--- src/rtl/pca_i2c_pkg.sv ---
// Shared I2C constants and event decode used by the bus conditioner and its neighbours.
package pca_i2c_pkg;

   localparam logic        I2C_IDLE_LEVEL     = 1'b1;
   localparam int unsigned SYNC_STAGES_DEF    = 2;
   localparam int unsigned FILTER_CYCLES_DEF  = 4;
   localparam int unsigned TIMEOUT_CYCLES_DEF = 25000;

   typedef struct packed {
      logic scl_rise;
      logic scl_fall;
      logic start;
      logic stop;
   } i2c_evt_t;

   // START/STOP only count when SCL was high on both sides of the SDA edge.
   function automatic i2c_evt_t detect_events(input logic scl, input logic scl_prev,
                                              input logic sda, input logic sda_prev);
      i2c_evt_t evt;
      logic     scl_stable_hi;
      scl_stable_hi = scl & scl_prev;
      evt.scl_rise  = scl & ~scl_prev;
      evt.scl_fall  = ~scl & scl_prev;
      evt.start     = scl_stable_hi & sda_prev & ~sda;
      evt.stop      = scl_stable_hi & ~sda_prev & sda;
      return evt;
   endfunction

endpackage

--- src/rtl/i2c_glitch_filter.sv ---
// One I2C line: flop-only synchroniser followed by a stable-count glitch filter.
module i2c_glitch_filter
   import pca_i2c_pkg::*;
#(
   parameter int unsigned SYNC_STAGES   = SYNC_STAGES_DEF,
   parameter int unsigned FILTER_CYCLES = FILTER_CYCLES_DEF
) (
   input  logic clk_i,
   input  logic rst_ni,
   input  logic line_i,
   output logic line_o
);

   localparam int unsigned          CNT_W    = $clog2(FILTER_CYCLES + 1);
   localparam logic [CNT_W-1:0]     CNT_LAST = CNT_W'(FILTER_CYCLES - 1);

   logic [SYNC_STAGES-1:0] sync_q, sync_d;
   logic                   filt_q, filt_d;
   logic [CNT_W-1:0]       cnt_q, cnt_d;

   // Shift the pad into the chain and count how long the synced level disagrees.
   always_comb begin
      sync_d = {sync_q[SYNC_STAGES-2:0], line_i};
      filt_d = filt_q;
      cnt_d  = {CNT_W{1'b0}};
      if (sync_q[SYNC_STAGES-1] == filt_q) begin
         cnt_d = {CNT_W{1'b0}};
      end else if (cnt_q == CNT_LAST) begin
         filt_d = ~filt_q;
         cnt_d  = {CNT_W{1'b0}};
      end else begin
         cnt_d = cnt_q + CNT_W'(1);
      end
   end

   // State registers; everything resets to an idle (high) bus.
   always_ff @(posedge clk_i or negedge rst_ni) begin
      if (!rst_ni) begin
         sync_q <= {SYNC_STAGES{I2C_IDLE_LEVEL}};
         filt_q <= I2C_IDLE_LEVEL;
         cnt_q  <= {CNT_W{1'b0}};
      end else begin
         sync_q <= sync_d;
         filt_q <= filt_d;
         cnt_q  <= cnt_d;
      end
   end

   assign line_o = filt_q;

endmodule

--- src/rtl/i2c_bus_conditioner.sv ---
// Cleans raw SCL/SDA and emits edge, START/STOP, busy and timeout qualifiers.
// Optional SCL-low bus timeout is compiled in with I2C_BUS_TIMEOUT_EN.
module i2c_bus_conditioner
   import pca_i2c_pkg::*;
#(
   parameter int unsigned SYNC_STAGES    = SYNC_STAGES_DEF,
   parameter int unsigned FILTER_CYCLES  = FILTER_CYCLES_DEF,
   parameter int unsigned TIMEOUT_CYCLES = TIMEOUT_CYCLES_DEF
) (
   input  logic clk_i,
   input  logic rst_ni,
   input  logic scl_i,
   input  logic sda_i,
   output logic scl_o,
   output logic sda_o,
   output logic scl_rise_o,
   output logic scl_fall_o,
   output logic start_o,
   output logic stop_o,
   output logic busy_o,
   output logic timeout_o
);

   logic     scl_s, sda_s;
   logic     scl_prev_q, sda_prev_q;
   i2c_evt_t evt_q, evt_d;
   logic     busy_q, busy_d;
   logic     timeout_q, timeout_s;

   i2c_glitch_filter #(
      .SYNC_STAGES   (SYNC_STAGES),
      .FILTER_CYCLES (FILTER_CYCLES)
   ) u_scl_filter (
      .clk_i  (clk_i),
      .rst_ni (rst_ni),
      .line_i (scl_i),
      .line_o (scl_s)
   );

   i2c_glitch_filter #(
      .SYNC_STAGES   (SYNC_STAGES),
      .FILTER_CYCLES (FILTER_CYCLES)
   ) u_sda_filter (
      .clk_i  (clk_i),
      .rst_ni (rst_ni),
      .line_i (sda_i),
      .line_o (sda_s)
   );

`ifdef I2C_BUS_TIMEOUT_EN
   localparam int unsigned      TO_W   = $clog2(TIMEOUT_CYCLES + 1);
   localparam logic [TO_W-1:0]  TO_MAX = TO_W'(TIMEOUT_CYCLES);

   logic [TO_W-1:0] to_cnt_q, to_cnt_d;

   // Count SCL-low cycles while busy; saturate so a stuck bus pulses only once.
   always_comb begin
      to_cnt_d = to_cnt_q;
      if (!busy_q || scl_s) begin
         to_cnt_d = {TO_W{1'b0}};
      end else if (to_cnt_q == TO_MAX) begin
         to_cnt_d = to_cnt_q;
      end else begin
         to_cnt_d = to_cnt_q + TO_W'(1);
      end
      timeout_s = (to_cnt_d == TO_MAX) && (to_cnt_q != TO_MAX);
   end

   // Timeout counter register.
   always_ff @(posedge clk_i or negedge rst_ni) begin
      if (!rst_ni) begin
         to_cnt_q <= {TO_W{1'b0}};
      end else begin
         to_cnt_q <= to_cnt_d;
      end
   end
`else
   // The parameter stays referenced so both builds share one interface.
   assign timeout_s = 1'b0 & (TIMEOUT_CYCLES == 32'd0);
`endif

   // Decode events from the filtered levels against their previous-cycle copies.
   always_comb begin
      evt_d  = detect_events(scl_s, scl_prev_q, sda_s, sda_prev_q);
      busy_d = busy_q;
      if (evt_d.start) begin
         busy_d = 1'b1;
      end else if (evt_d.stop || timeout_s) begin
         busy_d = 1'b0;
      end else begin
         busy_d = busy_q;
      end
   end

   // Registered strobes, busy flag and previous-level copies.
   always_ff @(posedge clk_i or negedge rst_ni) begin
      if (!rst_ni) begin
         scl_prev_q <= I2C_IDLE_LEVEL;
         sda_prev_q <= I2C_IDLE_LEVEL;
         evt_q      <= 4'b0000;
         busy_q     <= 1'b0;
         timeout_q  <= 1'b0;
      end else begin
         scl_prev_q <= scl_s;
         sda_prev_q <= sda_s;
         evt_q      <= evt_d;
         busy_q     <= busy_d;
         timeout_q  <= timeout_s;
      end
   end

   assign scl_o      = scl_s;
   assign sda_o      = sda_s;
   assign scl_rise_o = evt_q.scl_rise;
   assign scl_fall_o = evt_q.scl_fall;
   assign start_o    = evt_q.start;
   assign stop_o     = evt_q.stop;
   assign busy_o     = busy_q;
   assign timeout_o  = timeout_q;

endmodule

--- config.mk ---
export PLATFORM = asap7
export DESIGN_NAME = i2c_bus_conditioner
export DESIGN_NICKNAME = d
export VERILOG_FILES = /design/src/rtl/pca_i2c_pkg.sv /design/src/rtl/i2c_glitch_filter.sv /design/src/rtl/i2c_bus_conditioner.sv
export SDC_FILE = /design/constraint.sdc
export NUM_CORES = 1
export LEC_CHECK = 0
export ABC_CLOCK_PERIOD_IN_PS = 110
export BUFFER_PORTS_ARGS = -buffer_cell BUFx2_ASAP7_75t_R
export CELL_PAD_IN_SITES_DETAIL_PLACEMENT = 1
export CELL_PAD_IN_SITES_GLOBAL_PLACEMENT = 1
export CORE_MARGIN = 3
export CORE_UTILIZATION = 40
export CORNER = BC
export CTS_CLUSTER_DIAMETER = 25
export DETAILED_ROUTE_END_ITERATION = 7
export PLACE_DENSITY_LB_ADDON = 0.25
export SLEW_MARGIN = 15
export SYNTH_ARGS = -nofsm -noshare
export SYNTH_HDL_FRONTEND = slang
export SYNTH_SLANG_ARGS = --single-unit
--- constraint.sdc ---
# times in ps, capacitances in fF
create_clock -name clk_i -period 110 [get_ports clk_i]
set_input_delay 16.5 -clock clk_i [delete_from_list [all_inputs] [get_ports clk_i]]
set_output_delay 16.5 -clock clk_i [all_outputs]
set_load 1 [all_outputs]
==> reports/metrics.cfg <==
[cts]
cts.sinks=19
clk_latency_ps=33
cts_buffer_depth=2
clk_pin_slew_ps=23
cts_max_level=1
cts_tree=done
cts_buffers=3
root_buffer=BUFx2

[global_route]
grt_remaining_overflow=0
grt_max_degree=20
grt_pass1_wl_um=273
grt_usage_pct=1.77
grt_pass1_vias=596

[sta]
skew_ps=1.98
fin_setup_tns_ps=-125
setup_violations=16
setup_slack_ps=-20.4
slew_violations=0
worst_slew_pin_slew_ps=68.7
layout_min_cycle_time_ps=130
period_share_pct=119
fmax_mhz=7670
relSlewSlack_pct=78.5
rsz0062_at_grt=yes
hold_viol=0

[cells_and_area]
instances_no_fill=142
syn2layout_area_growth_pct=40.2
design_area_sq_um=14.8
fin_nets=111
final_util_pct=60.2
final_cell_mix=DFFASRHQNx1, TIEHIx1, BUFx3
diodes=0
drive_above_1_share_pct=42.5

[critical_path]
cp-start-kind=flip-flop
cp-end-kind=output pin
r2r_setup_slack_ps=-16
cp_max_fo=2
crit_required_ps=94
crit_type=reg2out
worstPathArrival_ps=114

[placed_design]
gp_congestion=0.457
dp_hpwl_um=129
dpl-instance-area_sq_um=13.4
numPortBuffers=10
dp_cells=127

[pwr]
switching_share_pct=31.5
power_mw=0.947
p_sw_mw=0.299
power_frac_seq_pct=41.1
clkPwrFrac_pct=13.3
ir_worst_vdd_mv=21.7
p_int_mw=0.648
leakagePower_nw=6.39
comb_power_share_pct=45.5
cellPowerDensity_nw_per_um2=63800

[detailed_routing]
drc=0
num_vias=617
wl_per_cell_um=1.20
finalWirelength_um=170
via_per_inst=4.35
first_pass_iters=2
drt_iter0_drc=22
drtAntennaViolNets=0

[synthesis]
synth_xor_area_share_pct=6.06
yosysUniqueCellTypes=15
synth_fa_ha_area_share_pct=0
synth_compound_gate_area_share_pct=6.34
ys_ff_latch=19
synth_area_sq_um=10.6
ys_seq_area_share_pct=68.0
synth_comb_area_leader=simple AND/OR/NAND/NOR gates
synthCells=60
yosysWarnings=1
synth.avg_cell_area_sq_um=0.176
synthSimpleGateAreaFrac_pct=12.5

[status]
violations=negative setup slack
status=complete, but fails checks

[floorplanning]
io_pins=12
dieHeight_um=11.1
die-area_sq_um=124
rows=18
initial_core_util_pct=42.9
dieWidth_um=11.1
core_sq_um=24.7

[job]
drv_cap=0

[min_path]
hold_class=in2reg

## worst paths after layout
kind                                              from                     end  cells after the start
worst max-delay path               u_sda_filter.line_o                   sda_o                      3
max in group asynchronous                       rst_ni  u_sda_filter.sync_q[0]                      3
worst min register to register  u_scl_filter.sync_q[0]  u_scl_filter.sync_q[1]                      1
worst max register to register     u_scl_filter.line_o   u_scl_filter.cnt_q[2]                      3
worst min-delay path                             scl_i  u_scl_filter.sync_q[0]                      3
min in group asynchronous                       rst_ni                  stop_o                      3
## registers in the layout, indices dropped and copies added, names as in the netlist
register / flops
u_scl_filter.cnt_q: 3
u_sda_filter.cnt_q: 3
u_scl_filter.sync_q: 2
u_sda_filter.sync_q: 2
busy_o: 1
scl_fall_o: 1
scl_prev_q: 1
scl_rise_o: 1
sda_prev_q: 1
start_o: 1
stop_o: 1
u_scl_filter.line_o: 1
u_sda_filter.line_o: 1
## critical path, cell delays in order, from the launching register on
cell and delay, ps:
DFFASRHQNx1 45, BUFx3 17, INVx2 6, BUFx3 12
## layer usage
layer  share of wire (%)  track usage, %  routed length [um]  up-vias
M1                     -               -                   -      249
M2                    41            3.47                  69      343
M3                    48            3.14                  81       18
M4                   7.1            1.13                  12        7
M5                   3.5           0.977                   6        0
M6                     0               0                   0        0
M7                     0               0                   0        -
## layout make-up
class | count | area [sq um]
repair buffers | 25 | 2.11
clock buffers | 4 | 0.292
inverters | 13 | 0.612
fillers | 184 | 9.83
flip-flops and latches | 19 | 7.20
multi-input cells | 25 | 2.70
tie cells | 20 | 0.875
well taps | 36 | 1.05
## cell families (layout without fill, tap and decap cells)
kind of cell              count (synthesis)  count (layout)
AOI/OAI and AO/OA                         6               6
xor gates and xnor gates                  4               4
buffers and inverters                    14              42
DFF                                      19              19
other                                     2              20
and+or+nand+nor                          15              15
## cells in the mapped netlist
master	number	share of area (%)
NAND2x1	2	1.7
OR4x1	1	0.96
XOR2x2	4	6.1
DFFASRHQNx1	19	68
INVx2	1	0.55
TIEHIx1	1	0.41
AOI21x1	2	2.2
OA211x2	3	3.3
NOR2x1	4	3.3
AO21x1	1	0.83
BUFx2	1	0.69
AND2x2	5	4.1
INVx1	12	5.0
TIELOx1	1	0.41
AND3x1	3	2.5
## stage by stage
step,setup WS [ps],hold WS [ps]
after floorplan,-6.61,-9.29
after global placement,-5.43,17.6
after CTS,-22.5,0.286
after detailed placement,-5.82,17.7
after global routing,-26.5,1.06
final,-20.4,3.06
## timing repair
item / CTS / global route
pin swaps: 2 / 0
hold buffers: 5 / 1
gates resized for setup: 9 / 3
endpoints found under the hold margin: 21 / 5
setup endpoints to repair: 15 / 17
setup buffers: 5 / 0
## power groups by stage
stage                     clock network, mW  logic, mW  registers [mW]
after floorplan                           0      0.210           0.414
after global placement                    0      0.331           0.408
after detailed placement                  0      0.335           0.410
after CTS                             0.131      0.421           0.391
after global routing                  0.137      0.455           0.394
final                                 0.126      0.431           0.389
Note: power is estimated with default switching activity, not from simulation.
